`config.mk`:
```
export PLATFORM = ihp-sg13g2
export DESIGN_NAME = timer_ctrl
export DESIGN_NICKNAME = d
export VERILOG_FILES = /design/src/rtl/timer_ctrl.sv
export SDC_FILE = /design/constraint.sdc
export NUM_CORES = 1
export LEC_CHECK = 0
export ABC_AREA = 1
export BUFFER_PORTS_ARGS = -buffer_cell sg13g2_buf_2
export CELL_PAD_IN_SITES_DETAIL_PLACEMENT = 1
export CELL_PAD_IN_SITES_GLOBAL_PLACEMENT = 1
export CORE_ASPECT_RATIO = 0.6
export CORE_MARGIN = 35
export CORE_UTILIZATION = 52
export CTS_CLUSTER_DIAMETER = 200
export DETAILED_ROUTE_END_ITERATION = 7
export GPL_ROUTABILITY_DRIVEN = 0
export PLACE_DENSITY = 0.92
export SLEW_MARGIN = 20
export SYNTH_ARGS = -nofsm -noshare
export SYNTH_HDL_FRONTEND = slang
export SYNTH_SLANG_ARGS = --single-unit
```
`constraint.sdc`:
```
create_clock -name clk -period 2.1 [get_ports clk]
set_clock_uncertainty 0.05 [all_clocks]
set_input_delay 0.21 -clock clk [delete_from_list [all_inputs] [get_ports clk]]
set_output_delay 0.21 -clock clk [all_outputs]
set_load 0.02 [all_outputs]
```
`src/rtl/timer_ctrl.sv`:
```
// Kitchen-timer control stage: button events, 1 s run tick, chain clear, expiry alarm with buzzer.
// Latency: a button press acts on the outputs at the 3rd clk edge after it rises; all outputs are registered.
// Backpressure: none; the chain accepts one pulse per cycle, and zero is ignored while a pulse is settling.
module timer_ctrl #(
    parameter int TICK_DIV  = 50000000,
    parameter int BEEP_DIV  = 25000,
    parameter int ALARM_SEC = 10
) (
    input  logic clk,
    input  logic reset,
    input  logic btn_start,
    input  logic btn_min,
    input  logic btn_sec,
    input  logic btn_clr,
    input  logic zero,
    output logic sec_bin,
    output logic min_bin,
    output logic cnt_clr,
    output logic buzzer,
    output logic run_led,
    output logic alarm_led
);

    // Counter widths follow the dividers; a divider of 1 still gets a 1-bit counter.
    localparam int PW = (TICK_DIV  > 1) ? $clog2(TICK_DIV)  : 1;
    localparam int BW = (BEEP_DIV  > 1) ? $clog2(BEEP_DIV)  : 1;
    localparam int AW = (ALARM_SEC > 1) ? $clog2(ALARM_SEC) : 1;

    localparam logic [PW-1:0] PS_LAST   = PW'(TICK_DIV - 1);
    localparam logic [BW-1:0] BEEP_LAST = BW'(BEEP_DIV - 1);
    localparam logic [AW-1:0] AC_LAST   = AW'(ALARM_SEC - 1);

    typedef enum logic [1:0] {
        IDLE  = 2'd0,
        RUN   = 2'd1,
        PAUSE = 2'd2,
        ALARM = 2'd3
    } state_t;

    state_t state;
    state_t state_nxt;

    // Button vector order: {clr, start, min, sec} -- also the priority order, high to low.
    logic [3:0] btn_raw;
    logic [3:0] btn_s1;
    logic [3:0] btn_s2;
    logic [3:0] btn_d;
    logic [3:0] rise;

    logic ev_clr;
    logic ev_start;
    logic ev_min;
    logic ev_sec;
    logic ev_any;

    logic [PW-1:0] prescaler;
    logic [BW-1:0] beep_cnt;
    logic [AW-1:0] alarm_cnt;

    logic tick;
    logic beep_wrap;
    logic alarm_done;
    logic zero_stale;
    logic zero_valid;

    logic sec_bin_nxt;
    logic min_bin_nxt;
    logic cnt_clr_nxt;
    logic buzzer_nxt;
    logic run_led_nxt;
    logic alarm_led_nxt;

    assign btn_raw = {btn_clr, btn_start, btn_min, btn_sec};

    // Two-flop synchroniser plus one delay stage for rising-edge detection.
    always_ff @(posedge clk) begin
        if (reset) begin
            btn_s1 <= '0;
            btn_s2 <= '0;
            btn_d  <= '0;
        end else begin
            btn_s1 <= btn_raw;
            btn_s2 <= btn_s1;
            btn_d  <= btn_s2;
        end
    end

    // One event per press; only the highest-priority simultaneous event survives.
    assign rise     = btn_s2 & ~btn_d;
    assign ev_clr   = rise[3];
    assign ev_start = rise[2] & ~rise[3];
    assign ev_min   = rise[1] & ~(|rise[3:2]);
    assign ev_sec   = rise[0] & ~(|rise[3:1]);
    assign ev_any   = |rise;

    assign tick       = (prescaler == PS_LAST);
    assign beep_wrap  = (beep_cnt == BEEP_LAST);
    assign alarm_done = tick && (alarm_cnt == AC_LAST);

    // While a pulse to the chain is in flight, zero still shows the pre-pulse count.
    assign zero_stale = sec_bin | min_bin | cnt_clr;
    assign zero_valid = zero & ~zero_stale;

    // State register.
    always_ff @(posedge clk) begin
        if (reset) begin
            state <= IDLE;
        end else begin
            state <= state_nxt;
        end
    end

    // Next-state logic: clear first, then expiry, then start/pause.
    always_comb begin
        state_nxt = state;
        case (state)
            IDLE: begin
                if (ev_start && !zero && !zero_stale) begin
                    state_nxt = RUN;
                end
            end
            RUN: begin
                if (ev_clr) begin
                    state_nxt = IDLE;
                end else if (zero_valid) begin
                    state_nxt = ALARM;
                end else if (ev_start) begin
                    state_nxt = PAUSE;
                end
            end
            PAUSE: begin
                if (ev_clr) begin
                    state_nxt = IDLE;
                end else if (ev_start) begin
                    state_nxt = RUN;
                end
            end
            default: begin
                // Any button silences the alarm and is consumed doing so.
                if (ev_any || alarm_done) begin
                    state_nxt = IDLE;
                end
            end
        endcase
    end

    // Output decode: next values of the registered outputs.
    always_comb begin
        sec_bin_nxt = 1'b0;
        min_bin_nxt = 1'b0;
        cnt_clr_nxt = 1'b0;
        case (state)
            IDLE: begin
                cnt_clr_nxt = ev_clr;
                min_bin_nxt = ev_min;
                sec_bin_nxt = ev_sec;
            end
            RUN: begin
                cnt_clr_nxt = ev_clr;
                // A tick coinciding with a pause still counts the elapsed second.
                sec_bin_nxt = tick && !ev_clr && !zero_valid;
            end
            PAUSE: begin
                cnt_clr_nxt = ev_clr;
            end
            default: begin
            end
        endcase
        buzzer_nxt    = (state == ALARM && state_nxt == ALARM) ? (beep_wrap ? ~buzzer : buzzer) : 1'b0;
        run_led_nxt   = (state_nxt == RUN);
        alarm_led_nxt = (state_nxt == ALARM);
    end

    // Output registers.
    always_ff @(posedge clk) begin
        if (reset) begin
            sec_bin   <= 1'b0;
            min_bin   <= 1'b0;
            cnt_clr   <= 1'b0;
            buzzer    <= 1'b0;
            run_led   <= 1'b0;
            alarm_led <= 1'b0;
        end else begin
            sec_bin   <= sec_bin_nxt;
            min_bin   <= min_bin_nxt;
            cnt_clr   <= cnt_clr_nxt;
            buzzer    <= buzzer_nxt;
            run_led   <= run_led_nxt;
            alarm_led <= alarm_led_nxt;
        end
    end

    // Prescaler counts RUN and ALARM cycles, holds in PAUSE, restarts on IDLE and on alarm entry.
    always_ff @(posedge clk) begin
        if (reset) begin
            prescaler <= '0;
        end else if (state_nxt == IDLE || (state_nxt == ALARM && state != ALARM)) begin
            prescaler <= '0;
        end else if (state == RUN || state == ALARM) begin
            prescaler <= tick ? '0 : prescaler + 1'b1;
        end
    end

    // Tone half-period and alarm-duration counters, live only while the alarm persists.
    always_ff @(posedge clk) begin
        if (reset) begin
            beep_cnt  <= '0;
            alarm_cnt <= '0;
        end else if (state == ALARM && state_nxt == ALARM) begin
            beep_cnt <= beep_wrap ? '0 : beep_cnt + 1'b1;
            if (tick) begin
                alarm_cnt <= alarm_cnt + 1'b1;
            end
        end else begin
            beep_cnt  <= '0;
            alarm_cnt <= '0;
        end
    end

endmodule
```
### Yosys cells after proc, flatten, opt, wreduce, memory -nomap -nowiden

Index checks and enable logic that the tools add are counted.

* add/subtract/negate cells: 3
* equal/unequal tests: 9
* mux-type cells: 10
* bitwise logic cells: 16
* reduce and logical (&&, ||, !) cells: 25

Operators by type and width (number)
* 26-bit by 1-bit adder with 26-bit output (second input constant): 1
* 26-bit equality test (second input constant): 1
* 26-bit 2-to-1 mux: 1
* 15-bit by 1-bit adder with 15-bit output (second input constant): 1
* 15-bit equality test (second input constant): 1
* 2-bit 2-to-1 mux: 7
* 2-bit OR reduction: 5
* 3-bit OR reduction: 3
* 1-bit NOT: 8
* 1-bit logical AND: 7
* 2-bit equality test (second input constant): 3
* 2-bit one-hot mux with 3 select lines: 1
* 4-bit by 1-bit adder with 4-bit output (second input constant): 1
* 1-bit AND: 4
* 4-bit AND: 1
* 2-bit by 1-bit equality test with 1-bit output (second input constant): 2
* 4-bit equality test (second input constant): 1
* 1-bit logical NOT: 4
* 2-bit logical NOT: 2
* 4-bit NOT: 1
* 4-bit OR reduction: 1
* 1-bit logical OR: 3
* 2-bit inequality test (second input constant): 1
* 1-bit bitwise OR: 2
* 1-bit one-hot mux with 2 select lines: 1

* flip-flop bits (word level): 65
* bits of input ports: 7
* output and inout bits: 6
* logic and storage cells: 76

### Logic depth before layout (Yosys ltp)

Gate-level depths: netlist of run 1.

* word-level depth: 12
* depth in mapped cells: 12
* gate-level depth less buffers: 11

### Worst setup path after synthesis of run 1

Ideal clock, no wire load.

* kind: register to register
* start: register beep_cnt[0]
* end: register beep_cnt[14]
* library setup time: 119 ps
* arrival: 1131 ps
* required time: 1931 ps
* path slack: 800 ps
* stages on the path, launching flop included: 10
* buffers on the path: 0
* period minus slack after synthesis: 1300 ps
* cell sequence: dfrbpq_1 -> nand2_2 -> nor3_2 -> nand4_1 -> nor3_2 -> nand3_1 -> nor3_2 -> nand2_2 -> nand2b_2 -> nor2b_2

* longest elaborated chain between the ends: 2
* elaborated cells on any way between the ends: 3

RTL lines
* from (decl): RTL line 57 `logic [BW-1:0] beep_cnt;`
* from (signal assigned): RTL line 210 `beep_cnt <= beep_wrap ? '0 : beep_cnt + 1'b1;`
* parallel branches: the longest is 2 deep, another holds 15-bit by 1-bit adder with 15-bit output

Several ways; the timed one is not identified.
A chain may end at the register's enable or synchronous reset.

### Worst setup path after layout of run 1

* start: register btn_s2[2]
* end: register beep_cnt[5]

* longest elaborated chain between the ends: 10
* elaborated cells on any way between the ends: 18

RTL lines
* from (decl): RTL line 46 `logic [3:0] btn_s2;`
* from (signal assigned): RTL line 83 `btn_s2 <= btn_s1;`
* 4-bit AND (*): RTL line 89 `assign rise = btn_s2 & ~btn_d;`
* 1-bit AND: RTL line 91 `assign ev_start = rise[2] & ~rise[3];`
* 2-bit 2-to-1 mux / 1-bit logical AND (equally long branches): RTL line 127, 118
* 2-bit 2-to-1 mux / 1-bit logical AND (equally long branches): RTL line 125, 118
* 2-bit 2-to-1 mux (on tied branches): RTL line 123, 118
* 2-bit one-hot mux with 3 select lines (*): RTL line 116 `case (state)`
* 2-bit equality test (*): RTL line 209 `end else if (state == ALARM && state_nxt == ALARM) begin`
* 1-bit logical AND (*): RTL line 209
* 1-bit NOT (no source line) (*)
* 3-bit OR reduction (no source line) (*)

Mark *: on every way between the ends. The rest lies on a longest branch, timed or not.

==> tab_implementation.tex, run 1 <==
\begin{tabular}{lr}
\hline
Metric & Value \\
\hline
\multicolumn{2}{l}{\textbf{Hold path}} \\
\quad Depth of the worst hold-timing path & 3 \\
\quad Startpoint of the tightest hold check path & reset \\
\quad Hold Crit Class & in -> reg \\
\quad Worst hold endpoint & cnt\_clr \\
\multicolumn{2}{l}{\textbf{Place}} \\
\quad Port Buf Inserts & 12 \\
\quad Worst-case setup slack after placement & 327 ps \\
\quad Placed wire-length estimate after detailed placement & 7670 µm \\
\quad Area of placed instances & 6230 µm² \\
\multicolumn{2}{l}{\textbf{Global routing}} \\
\quad Sum of overflow across all layers after global routing & 0 \\
\quad Maximum number of pins on one net before global-route repair & 17 \\
\quad Global-route wire length before repair & 17700 µm \\
\quad Gr usage total & 5.01\% \\
\quad Initial antenna violation count & 0 \\
\quad Number of global-route vias before repair & 2806 \\
\multicolumn{2}{l}{\textbf{Critical path}} \\
\quad Path type of the worst setup path & reg -> reg \\
\quad Max Fanout on Critical Path & 8 \\
\quad Element type at the critical path end & flip-flop \\
\quad Critical path launch point type & flip-flop \\
\quad Number of cells traversed by the worst register-to-register path & 12 \\
\quad Data arrival time of the worst path & 2000 ps \\
\quad Worst setup path start & btn\_s2[2] \\
\quad Critical register-to-register path startpoint & btn\_s2[2] \\
\quad Flop2flop setup slack & 230 ps \\
\quad Data required time at the worst endpoint & 2230 ps \\
\quad Worst flop-to-flop path endpoint & beep\_cnt[5] \\
\multicolumn{2}{l}{\textbf{Finish}} \\
\quad Share of final-layout standard cells stronger than drive strength 1 & 10.8\% \\
\quad P\&R area growth vs syn & 19.4\% \\
\quad Nets & 465 \\
\quad Commonest cells after routing, fill and taps aside & sg13g2\_nor2\_1, sg13g2\_inv\_1, sg13g2\_dfrbpq\_1, sg13g2\_tiehi, sg13g2\_nor3\_1 \\
\quad Filler cell count & 698 \\
\quad Sequential cell area & 3180 µm² \\
\quad Area of the multi-input gates & 2120 µm² \\
\quad Finished Cell Area & 6770 µm² \\
\quad Number of antenna cells inserted & 0 \\
\multicolumn{2}{l}{\textbf{Detailed routing}} \\
\quad Number of nets with antenna violations after detailed routing & 0 \\
\quad Number of remaining DRC errors & 0 \\
\quad Routed via count & 2547 \\
\quad Drt initial violations & 152 \\
\quad Routed WL & 10900 µm \\
\quad Count of TritonRoute iterations in the first routing pass & 4 \\
\quad Detailed-route wire length per cell & 23.2 µm \\
\quad Detailed-route vias per instance & 5.41 \\
\multicolumn{2}{l}{\textbf{Power and ir drop}} \\
\quad P\_sw & 422 µW \\
\quad Clock network power share & 35.8\% \\
\quad Fraction of power consumed by sequential logic & 62.1\% \\
\quad Power per unit of standard cell area & 402 nW/µm² \\
\quad Sw Share & 15.5\% \\
\quad Worst IR drop on VDD & 3.89 mV \\
\quad Cell-internal power & 2300 µW \\
\quad Combinational group share of total power & 2.1\% \\
\quad P\_leak & 0.181 µW \\
\multicolumn{2}{l}{\textbf{Clocking}} \\
\quad Clk buf depth & 2 \\
\quad Number of buffers added for setup after CTS & 0 \\
\quad Number of clock buffers inserted by TritonCTS & 17 \\
\quad Post\_cts resized & 0 \\
\quad Clock latency on the worst-skew pair & 330 ps \\
\quad Worst-path clk slew & 40 ps \\
\quad CTS tree & done \\
\quad Buffer type at the clock tree root & sg13g2\_buf\_4 \\
\quad Maximum level of the CTS H-tree & 4 \\
\quad Clock tree sinks & 65 \\
\multicolumn{2}{l}{\textbf{Timing}} \\
\quad Number of max-fanout violations in the final report & 1 \\
\quad Peak Freq & 0.534 GHz \\
\quad Final min period & 1870 ps \\
\quad Tightest Pin Transition & 340 ps \\
\quad Crit path setup slack, layout & 226 ps \\
\quad Endpoints failing hold & 0 \\
\quad Crit share post-route & 89.2\% \\
\quad Relative max-transition margin & 86.4\% \\
\quad Total setup violations reported at the end of the flow & 0 \\
\quad Final-layout setup total negative slack & 0 ps \\
\quad Unrepaired setup endpoints after global routing & false \\
\quad Number of max-slew violations in the final report & 0 \\
\multicolumn{2}{l}{\textbf{Synthesis}} \\
\quad Count of mapped cells out of synthesis & 358 \\
\quad Yosys reg bits & 65 \\
\quad Warnings from Yosys & 1 \\
\quad Post-synthesis area per instance & 15.8 µm² \\
\quad Number of library cell types mapped by synthesis & 31 \\
\quad Cell area after synthesis & 5670 µm² \\
\quad Sequential-to-total area share from yosys stat & 56.1\% \\
\multicolumn{2}{l}{\textbf{Floorplanning}} \\
\quad Die Y & 151 µm \\
\quad Number of primary I/O pins & 13 \\
\quad Number of well taps & 0 \\
\quad Initial cell density of the core & 55.8\% \\
\quad Site row count & 20 \\
\quad Die Outline Area & 30900 µm² \\
\quad Die Span X & 205 µm \\
\quad Core Region & 10200 µm² \\
\multicolumn{2}{l}{\textbf{Run}} \\
\quad \# Max-Cap Violations & 0 \\
\multicolumn{2}{l}{\textbf{Outcome}} \\
\quad Violated checks & fanout limit \\
\quad Result of the run & complete, but fails checks \\
\hline
\end{tabular}
[Yosys cell counts]
cell / count / area [µm²]
sg13g2_a22oi_1: 1 / 10.8
sg13g2_or3_1: 1 / 12.7
sg13g2_tiehi: 1 / 7.26
sg13g2_nor4_1: 5 / 54.4
sg13g2_nor4_2: 1 / 21.8
sg13g2_nand2_2: 6 / 65.3
sg13g2_and3_1: 1 / 12.7
sg13g2_nand3b_1: 1 / 12.7
sg13g2_xor2_1: 5 / 72.6
sg13g2_o21ai_1: 6 / 54.4
sg13g2_xnor2_1: 6 / 87.1
sg13g2_nand4_1: 11 / 120
sg13g2_inv_1: 50 / 272
sg13g2_a21o_1: 1 / 12.7
sg13g2_buf_4: 2 / 29.0
sg13g2_nand3_1: 10 / 90.7
sg13g2_and2_1: 2 / 18.1
sg13g2_nor3_1: 42 / 381
sg13g2_inv_2: 3 / 21.8
sg13g2_a21oi_1: 9 / 81.6
sg13g2_buf_1: 1 / 7.26
sg13g2_nand2b_1: 3 / 27.2
sg13g2_nand2_1: 31 / 225
sg13g2_nor2b_2: 2 / 25.4
sg13g2_nor2b_1: 14 / 127
sg13g2_buf_2: 3 / 27.2
sg13g2_nor2_2: 4 / 43.5
sg13g2_nor2_1: 65 / 472
sg13g2_nor3_2: 5 / 81.6
sg13g2_nand2b_2: 1 / 14.5
sg13g2_dfrbpq_1: 65 / 3180
[power groups by stage]
stage               registers (µW)  clock network (µW)  logic [µW]
global placement              1710                   0        43.8
finish                        1690                 975        56.6
CTS                           1690                 988        52.3
global route                  1690                1030        64.3
detailed placement            1710                   0        46.1
floorplan                     1710                   0        32.8
[area by class of cell]
| type | instances | area share [%] |
|---|---|---|
| repair buffers | 23 | 3.32 |
| clock inverters | 15 | 1.21 |
| tie cells | 65 | 6.96 |
| inverters | 53 | 4.34 |
| flip-flops and latches | 65 | 47.0 |
| clock buffers | 17 | 5.79 |
| multi-input cells | 233 | 31.4 |
[sequential cells by signal, summed over array words and instances, names as in the netlist, 2 cells and up]
register   count
btn_d          4
alarm_cnt      4
beep_cnt      15
btn_s1         4
prescaler     26
btn_s2         4
state          2
[worst max path at each step]
stage | endpoint
detailed placement | prescaler[14]
global placement | prescaler[14]
floorplan | beep_cnt[14]
CTS | beep_cnt[5]
global route | beep_cnt[5]
finish | beep_cnt[5]
[routing by layer]
metal / vias up / track usage (%) / wire length, µm
Metal5: - / 0 / 12
Metal4: 2 / 0.0865 / 186
Metal3: 40 / 8.01 / 4650
Metal2: 1154 / 12.5 / 6090
Metal1: 1351 / - / -
[through the flow]
step / hold slack (ps) / utilization (%) / total power (µW) / instances
4_1_cts: 109 / 66.7 / 2730 / 471
3_3_place_gp: 197 / 61.4 / 1750 / 435
2_1_floorplan: 196 / - / 1740 / 422
5_1_grt: 131 / 66.7 / 2790 / 471
6_report: 121 / 66.7 / 2720 / 471
3_5_place_dp: 202 / 61.4 / 1750 / 435
[worst max-delay path: stages, from the launching register on]
cell and delay [ps]:
sg13g2_dfrbpq_1 170, sg13g2_inv_1 60, sg13g2_nor2_1 70, sg13g2_nor2_2 80, sg13g2_nand2_1 90, sg13g2_nor3_1 140, sg13g2_nand2_1 160, sg13g2_inv_1 100
sg13g2_nand2_2 120, sg13g2_nor2_1 160, sg13g2_inv_1 160, sg13g2_buf_1 180, sg13g2_nor3_1 170
[cells by family after synthesis]
kind of cell           synth area share [%]
AO/OA/AOI/OAI                          2.81
XOR/XNOR                               2.81
buffers and inverters                  6.30
flip-flops                             56.1
other                                 0.128
AND/OR/NAND/NOR                        31.8
[timing repair]
| action | in CTS | in global routing |
|---|---|---|
| hold endpoints to repair | 4 | 0 |
| hold buffers | 4 | 0 |
| setup endpoints to repair | 0 | 0 |
Note: power is estimated with default switching activity, not from simulation.
==> run 2: changes to the inputs <==
- CORE_UTILIZATION: 52 -> 40
- PLACE_DENSITY: 0.92 -> 0.75
==> run 2 against run 1 <==
Against the previous run:
- the run still ends with fanout limit unresolved
- cell area increased by 5.4%
- critical path depth decreased by 1
- flip-flop and latch count unchanged
- sequential share of layout area decreased by 2.4 points
- routed wire length decreased by 11%
- setup slack improved by 160 ps
- cell count increased by 0.21%
- utilization decreased by 13 points
==> tab_implementation.tex, run 2 (synthesis gave the netlist of run 1 again) <==
\begin{tabular}{lr}
\hline
Metric & Value \\
\hline
\multicolumn{2}{l}{\textbf{Outcome}} \\
\quad Result of the run & complete, but fails checks \\
\quad Violated checks & fanout limit \\
\multicolumn{2}{l}{\textbf{Power and ir drop}} \\
\quad Tot Pwr & 3370 µW (+24\%) \\
\quad P\_leak & 0.379 µW (+110\%) \\
\quad Worst IR drop on VDD & 6.44 mV (+66\%) \\
\quad Power per unit of standard cell area & 472 nW/µm² (+18\%) \\
\multicolumn{2}{l}{\textbf{Clocking}} \\
\quad Post\_cts resized & 0 (unchanged) \\
\quad Clock latency on the worst-skew pair & 300 ps (-30 ps) \\
\quad Maximum level of the CTS H-tree & 4 (unchanged) \\
\quad Clk buf depth & 2 (unchanged) \\
\quad Number of clock buffers inserted by TritonCTS & 17 (unchanged) \\
\quad Worst-path clk slew & 30 ps (about the same) \\
\quad Number of buffers added for setup after CTS & 0 (unchanged) \\
\quad Buffer type at the clock tree root & sg13g2\_buf\_8 \\
\quad CTS tree & done \\
\quad Clock tree sinks & 65 (unchanged) \\
\quad Hold Buf Count CTS & 2 (-2) \\
\multicolumn{2}{l}{\textbf{Critical path}} \\
\quad Element type at the critical path end & flip-flop \\
\quad Data required time at the worst endpoint & 2210 ps (-20 ps) \\
\quad Slowest cell on the critical path & sg13g2\_nand3\_1 \\
\quad Top cell family by delay on the critical path & simple AND/OR/NAND/NOR gates \\
\quad Path type of the worst setup path & reg -> reg \\
\quad Cell chain of the critical path & inv\_1 > nand2\_1 > nand2b\_1 > nor3\_1 > nand4\_1 > nand2\_1 > nand2\_2 > nand2\_1 > nand3\_1 > buf\_1 > nor3\_1 \\
\quad Critical path launch point type & flip-flop \\
\quad Largest stage delay, worst path & 300 ps (+120 ps) \\
\quad Data arrival time of the worst path & 1820 ps (-180 ps) \\
\quad Cell repeated most along the worst path & sg13g2\_nand2\_1 \\
\quad Number of buffer and inverter instances along the worst setup path & 2 (-2) \\
\quad Max Fanout on Critical Path & 8 (unchanged) \\
\multicolumn{2}{l}{\textbf{Global routing}} \\
\quad Gr usage total & 3.85\% (-1.2 points) \\
\quad Maximum number of pins on one net before global-route repair & 17 (unchanged) \\
\quad Global-route wire length before repair & 16000 µm (-9.6\%) \\
\quad Sum of overflow across all layers after global routing & 0 (unchanged) \\
\quad Number of global-route vias before repair & 2743 (-2.2\%) \\
\quad Initial antenna violation count & 0 (unchanged) \\
\multicolumn{2}{l}{\textbf{Timing}} \\
\quad Crit path setup slack, layout & 384 ps (+158 ps) \\
\quad Endpoints failing hold & 0 (unchanged) \\
\quad Number of max-slew violations in the final report & 0 (unchanged) \\
\quad Number of max-fanout violations in the final report & 1 (unchanged) \\
\quad Peak Freq & 0.583 GHz (+9.2\%) \\
\quad Total setup violations reported at the end of the flow & 0 (unchanged) \\
\quad Unrepaired setup endpoints after global routing & false \\
\quad Relative max-transition margin & 85.8\% (-0.61 points) \\
\quad Tightest Pin Transition & 355 ps (+15.2 ps) \\
\quad Final-layout setup total negative slack & 0 ps (unchanged) \\
\quad Final min period & 1720 ps (-158 ps) \\
\quad Crit share post-route & 81.7\% (-7.5 points) \\
\multicolumn{2}{l}{\textbf{Detailed routing}} \\
\quad Routed WL & 9730 µm (-11\%) \\
\quad Drt initial violations & 87 (-43\%) \\
\quad Detailed-route wire length per cell & 20.6 µm (-11\%) \\
\quad Number of nets with antenna violations after detailed routing & 0 (unchanged) \\
\quad Routed length on Metal4 & 266 µm (+43\%) \\
\quad Routed wire length on Metal3 & 4550 µm (-2.2\%) \\
\quad Metal2 WL & 4920 µm (-19\%) \\
\quad Count of TritonRoute iterations in the first routing pass & 4 (unchanged) \\
\quad Routed via count & 2425 (-4.8\%) \\
\quad Detailed-route vias per instance & 5.14 (-5.0\%) \\
\quad Number of remaining DRC errors & 0 (unchanged) \\
\multicolumn{2}{l}{\textbf{Finish}} \\
\quad Leading registers by flop count & prescaler: 26 flops, beep\_cnt: 15 flops \\
\quad Commonest cells after routing, fill and taps aside & sg13g2\_nor2\_1, sg13g2\_inv\_1, sg13g2\_dfrbpq\_1, sg13g2\_tiehi, sg13g2\_nor3\_1 \\
\quad Area of the multi-input gates & 2120 µm² (unchanged) \\
\quad Nets & 466 (+0.22\%) \\
\quad Filler cell count & 903 (+29\%) \\
\quad Sequential cell area & 3180 µm² (unchanged) \\
\quad Share of final-layout standard cells stronger than drive strength 1 & 10.8\% (-0.023 points) \\
\quad Filler-free cell count of the finished design & 472 (+0.21\%) \\
\quad Largest register FFs & 26 (unchanged) \\
\quad Number of antenna cells inserted & 0 (unchanged) \\
\quad P\&R area growth vs syn & 25.8\% \\
\quad Top reg by flops & prescaler \\
\multicolumn{2}{l}{\textbf{Place}} \\
\quad Port Buf Inserts & 12 (unchanged) \\
\quad Placed cell count & 436 (+0.23\%) \\
\quad Placed wire-length estimate after detailed placement & 7670 µm (-0.12\%) \\
\quad Worst-case setup slack after placement & 394 ps (+67.1 ps) \\
\multicolumn{2}{l}{\textbf{Floorplanning}} \\
\quad Number of primary I/O pins & 13 (unchanged) \\
\quad Number of well taps & 0 (unchanged) \\
\quad Site row count & 23 (+15\%) \\
\quad Initial cell density of the core & 42.5\% (-13 points) \\
\quad Die Outline Area & 36300 µm² (+17\%) \\
\quad Die Span X & 224 µm (+9.2\%) \\
\quad Core Region & 13400 µm² (+31\%) \\
\quad Die Y & 162 µm (+7.5\%) \\
\multicolumn{2}{l}{\textbf{Run}} \\
\quad \# Max-Cap Violations & 0 (unchanged) \\
\multicolumn{2}{l}{\textbf{Hold path}} \\
\quad Hold Crit Class & in -> reg \\
\hline
\end{tabular}
run 2: changes by cell type in the layout (fill, tap and decap cells not counted), sizes merged:
| cell | delta |
|---|---|
| buf | +1 |
run 2: path summary, 6_finish.rpt:
path / endpoint / slack, ps / cells past startpoint / start
hold reg to reg: btn_s2[3] / 210 / 1 / btn_s1[3]
hold / removal: btn_s1[3] / 10 / 2 / btn_clr
setup reg to reg: prescaler[1] / 380 / 11 / prescaler[11]
setup / recovery: prescaler[1] / 380 / 11 / prescaler[11]
run 2: cell type report:
type	count	share of cell area, %
multi-input combinational	233	29.8
clock inverter	15	1.14
timing repair buffer	24	3.25
inverter	53	4.12
sequential	65	44.6
clock buffer	17	10.5
tie	65	6.61
run 2: stage by stage:
step                utilization (%)  hold WS, ps  cell area (µm²)
floorplan                         -          196             6140
global placement               46.7          197             6240
detailed placement             46.7          200             6240
CTS                            53.2        0.152             7110
global route                   53.5         2.25             7140
finish                         53.5         14.7             7140
run 2: worst reg2reg max path: cells and delay by family (launching register included):
kind                   cells  stage delay, ps
buffers and inverters      2             250
and+or+nand+nor            9            1110
DFF                        1             180
run 2: layer usage:
layer,vias up,part of all wire [%],global-route usage (%)
Metal5,-,0,0
Metal4,0,2.7,0.107
Metal3,43,47,6.72
Metal2,1026,51,8.79
Metal1,1356,-,-
run 2: power by group:
group	internal, µW	total, µW	switching, µW
Clock	1160	1630	466
Sequential	1690	1690	2.55
Combinational	18.1	52.4	34.3
Total	2870	3370	502
==> run 3: changes to the inputs <==
- clock period: 2.1 -> 1.65 ns (I/O delays scaled with it)
==> run 3 against run 2 <==
Against the previous run:
- the run still ends with fanout limit unresolved
- sequential power rose by 27%
- sequential share of layout area is 2.2 points lower
- utilization up 2.9 points
- cell count is 10% higher
- maximum frequency increased by 6.0%
- largest power group unchanged
==> tab_implementation.tex, run 3 (synthesis gave the netlist of run 1 again) <==
\begin{tabular}{lr}
\hline
Metric & Value \\
\hline
\multicolumn{2}{l}{\textbf{Outcome}} \\
\quad Result of the run & complete, but fails checks \\
\quad Violated checks & fanout limit \\
\multicolumn{2}{l}{\textbf{Finish}} \\
\quad Leading registers by flop count & prescaler: 26 flops, beep\_cnt: 15 flops \\
\quad Utilization of the core after routing & 56.3\% (+2.9 points) \\
\quad Commonest cells after routing, fill and taps aside & sg13g2\_tiehi, sg13g2\_nor2\_1, sg13g2\_inv\_1, sg13g2\_dfrbpq\_1, sg13g2\_buf\_1 \\
\quad Share of final-layout standard cells stronger than drive strength 1 & 11.7\% (+0.93 points) \\
\quad Filler-free cell count of the finished design & 520 (+10\%) \\
\quad Nets & 514 (+10\%) \\
\quad Top reg by flops & prescaler \\
\quad Largest register FFs & 26 (unchanged) \\
\quad Commonest non-fill, non-tap cell in the layout & sg13g2\_tiehi \\
\quad Number of antenna cells inserted & 0 (unchanged) \\
\quad P\&R area growth vs syn & 32.6\% \\
\quad Filler cell count & 902 (-0.11\%) \\
\multicolumn{2}{l}{\textbf{Detailed routing}} \\
\quad Number of nets with antenna violations after detailed routing & 0 (unchanged) \\
\quad Count of TritonRoute iterations in the first routing pass & 4 (unchanged) \\
\quad Drt initial violations & 76 (-13\%) \\
\quad Number of remaining DRC errors & 0 (unchanged) \\
\quad Detailed-route wire length per cell & 20.8 µm (+0.89\%) \\
\quad Detailed-route vias per instance & 5.04 (-1.8\%) \\
\quad Routed via count & 2623 (+8.2\%) \\
\quad Routed WL & 10800 µm (+11\%) \\
\multicolumn{2}{l}{\textbf{Timing}} \\
\quad Number of max-slew violations in the final report & 0 (unchanged) \\
\quad Tightest Pin Transition & 268 ps (-86.7 ps) \\
\quad Total setup violations reported at the end of the flow & 0 (unchanged) \\
\quad Final min period & 1620 ps (-96.6 ps) \\
\quad Crit share post-route & 98.1\% (+16 points) \\
\quad Unrepaired setup endpoints after global routing & true \\
\quad Hold slack final & 95.4 ps (+80.7 ps) \\
\quad Relative max-transition margin & 89.3\% (+3.5 points) \\
\quad Endpoints failing hold & 0 (unchanged) \\
\quad Number of max-fanout violations in the final report & 1 (unchanged) \\
\quad Peak Freq & 0.618 GHz (+6.0\%) \\
\multicolumn{2}{l}{\textbf{Critical path}} \\
\quad Path type of the worst setup path & reg -> reg \\
\quad Slowest cell on the critical path & sg13g2\_dfrbpq\_2 \\
\quad Element type at the critical path end & flip-flop \\
\quad Critical register-to-register path startpoint & beep\_cnt[0] \\
\quad Largest stage delay, worst path & 200 ps (-100 ps) \\
\quad Cell repeated most along the worst path & sg13g2\_buf\_1 \\
\quad Crit. path cell count & 19 (+8) \\
\quad Number of buffer and inverter instances along the worst setup path & 16 (+14) \\
\quad Data arrival time of the worst path & 1730 ps (-90 ps) \\
\quad Data required time at the worst endpoint & 1760 ps (-450 ps) \\
\quad Critical path launch point type & flip-flop \\
\quad Flop2flop setup slack & 30 ps (-350 ps) \\
\quad Number of cells traversed by the worst register-to-register path & 19 (+8) \\
\quad Max Fanout on Critical Path & 3 (-5) \\
\quad Worst setup path start & beep\_cnt[0] \\
\quad Cell chain of the critical path & nand2\_2 > buf\_1 > buf\_1 > buf\_1 > buf\_1 > buf\_1 > buf\_1 > buf\_1 > buf\_1 > buf\_1 > buf\_1 > buf\_1 > buf\_1 > buf\_1 > buf\_1 > buf\_1 > inv\_1 > nor2\_1 > nor3\_1 \\
\quad Top cell family by delay on the critical path & buffers and inverters \\
\multicolumn{2}{l}{\textbf{Hold path}} \\
\quad Depth of the worst hold-timing path & 3 (+1) \\
\quad Startpoint of the tightest hold check path & reset \\
\quad Hold Crit Class & in -> reg \\
\multicolumn{2}{l}{\textbf{Place}} \\
\quad Placed cell count & 443 (+1.6\%) \\
\quad Placed wire-length estimate after detailed placement & 7490 µm (-2.3\%) \\
\quad Port Buf Inserts & 12 (unchanged) \\
\multicolumn{2}{l}{\textbf{Power and ir drop}} \\
\quad P\_sw & 644 µW (+28\%) \\
\quad Combinational group share of total power & 1.6\% (about the same) \\
\quad Power per unit of standard cell area & 571 nW/µm² (+21\%) \\
\quad Fraction of power consumed by sequential logic & 50.1\% (about the same) \\
\quad Worst IR drop on VDD & 6.80 mV (+5.6\%) \\
\quad Sw Share & 15.0\% (+0.082 points) \\
\quad P\_leak & 0.351 µW (-7.3\%) \\
\quad Clock network power share & 48.3\% (about the same) \\
\quad Cell-internal power & 3650 µW (+27\%) \\
\multicolumn{2}{l}{\textbf{Clocking}} \\
\quad Clk buf depth & 2 (unchanged) \\
\quad Buffer type at the clock tree root & sg13g2\_buf\_8 \\
\quad Worst-path clk slew & 30 ps (about the same) \\
\quad Maximum level of the CTS H-tree & 4 (unchanged) \\
\quad CTS tree & done \\
\quad Number of clock buffers inserted by TritonCTS & 17 (unchanged) \\
\quad Clock tree sinks & 65 (unchanged) \\
\quad Clock latency on the worst-skew pair & 300 ps (about the same) \\
\multicolumn{2}{l}{\textbf{Floorplanning}} \\
\quad Site row count & 23 (unchanged) \\
\quad Die Span X & 224 µm (unchanged) \\
\quad Initial cell density of the core & 42.5\% (unchanged) \\
\quad Number of primary I/O pins & 13 (unchanged) \\
\quad Die Outline Area & 36300 µm² (unchanged) \\
\quad Die Y & 162 µm (unchanged) \\
\quad Core Region & 13400 µm² (unchanged) \\
\quad Number of well taps & 0 (unchanged) \\
\multicolumn{2}{l}{\textbf{Global routing}} \\
\quad Initial antenna violation count & 0 (unchanged) \\
\quad Gr usage total & 3.90\% (+0.050 points) \\
\quad Sum of overflow across all layers after global routing & 0 (unchanged) \\
\quad Global-route wire length before repair & 16300 µm (+2.2\%) \\
\quad Maximum number of pins on one net before global-route repair & 17 (unchanged) \\
\quad Number of global-route vias before repair & 2808 (+2.4\%) \\
\multicolumn{2}{l}{\textbf{Run}} \\
\quad \# Max-Cap Violations & 0 (unchanged) \\
\hline
\end{tabular}
## run 3: cell types whose count changed in the layout (fill, tap and decap cells not counted), moves of 2 or more
| cell | previous run | this run |
|---|---|---|
| sg13g2_buf_1 | 8 | 52 |
| sg13g2_buf_2 | 12 | 14 |
| sg13g2_buf_4 | 0 | 2 |
| sg13g2_dfrbpq_1 | 65 | 63 |
| sg13g2_dfrbpq_2 | 0 | 2 |
## run 3: worst reg2reg max path, stage delays in order (launching register included)
cell             delay [ps]
sg13g2_dfrbpq_2         200
sg13g2_nand2_2           70
sg13g2_buf_1             90
sg13g2_buf_1             70
sg13g2_buf_1             60
sg13g2_buf_1             60
sg13g2_buf_1             70
sg13g2_buf_1             60
sg13g2_buf_1             70
sg13g2_buf_1             70
sg13g2_buf_1             60
sg13g2_buf_1             60
sg13g2_buf_1             60
sg13g2_buf_1             70
sg13g2_buf_1             70
sg13g2_buf_1             70
sg13g2_buf_1             60
sg13g2_inv_1             40
sg13g2_nor2_1            40
sg13g2_nor3_1            90
## run 3: final cells by class
class | instances | area [µm²] | share of cell area [%]
clock buffer | 17 | 749 | 9.96
sequential | 65 | 3190 | 42.4
timing repair buffer | 72 | 599 | 7.96
clock inverter | 15 | 81.6 | 1.09
inverter | 53 | 296 | 3.93
multi-input combinational | 233 | 2140 | 28.4
tie | 65 | 472 | 6.27
## run 3: worst paths after layout
path                      end
hold / removal        cnt_clr
hold reg to reg     btn_s2[2]
setup reg to reg  beep_cnt[2]
setup / recovery  beep_cnt[2]
## run 3: metal layers
metal	vias up	wire length [µm]	share of wire, %	track usage, %
Metal3	12	4890	45	6.81
Metal1	1450	-	-	-
Metal2	1161	5880	54	9.01
Metal4	0	49	0.45	0
Metal5	-	0	0	0
## run 3: per-stage QoR
stage / power [µW] / instance area (µm²) / TNS [ps] / worst slack (ps)
after floorplan: 2210 / 6140 / 0 / 350
after global placement: 2230 / 6300 / 0 / 51.3
after detailed placement: 2230 / 6300 / 0 / 5.98
after CTS: 4320 / 7200 / 0 / 4.19
after global routing: 4410 / 7520 / -642 / -113
final: 4300 / 7520 / 0 / 30.8
## run 3: what timing repair did
item / in CTS / in global routing
setup endpoints to repair: 0 / 35
hold endpoints to repair: 4 / 0
hold buffers: 4 / 0
resized for setup: 0 / 7
setup buffers: 0 / 41
## run 3: power groups by stage
stage,Combinational (µW),Clock (µW),Sequential (µW)
global route,79.2,2180,2150
detailed placement,59.6,0,2170
finish,69.4,2070,2150
global placement,57.7,0,2170
CTS,65.6,2110,2150
floorplan,41.7,0,2170
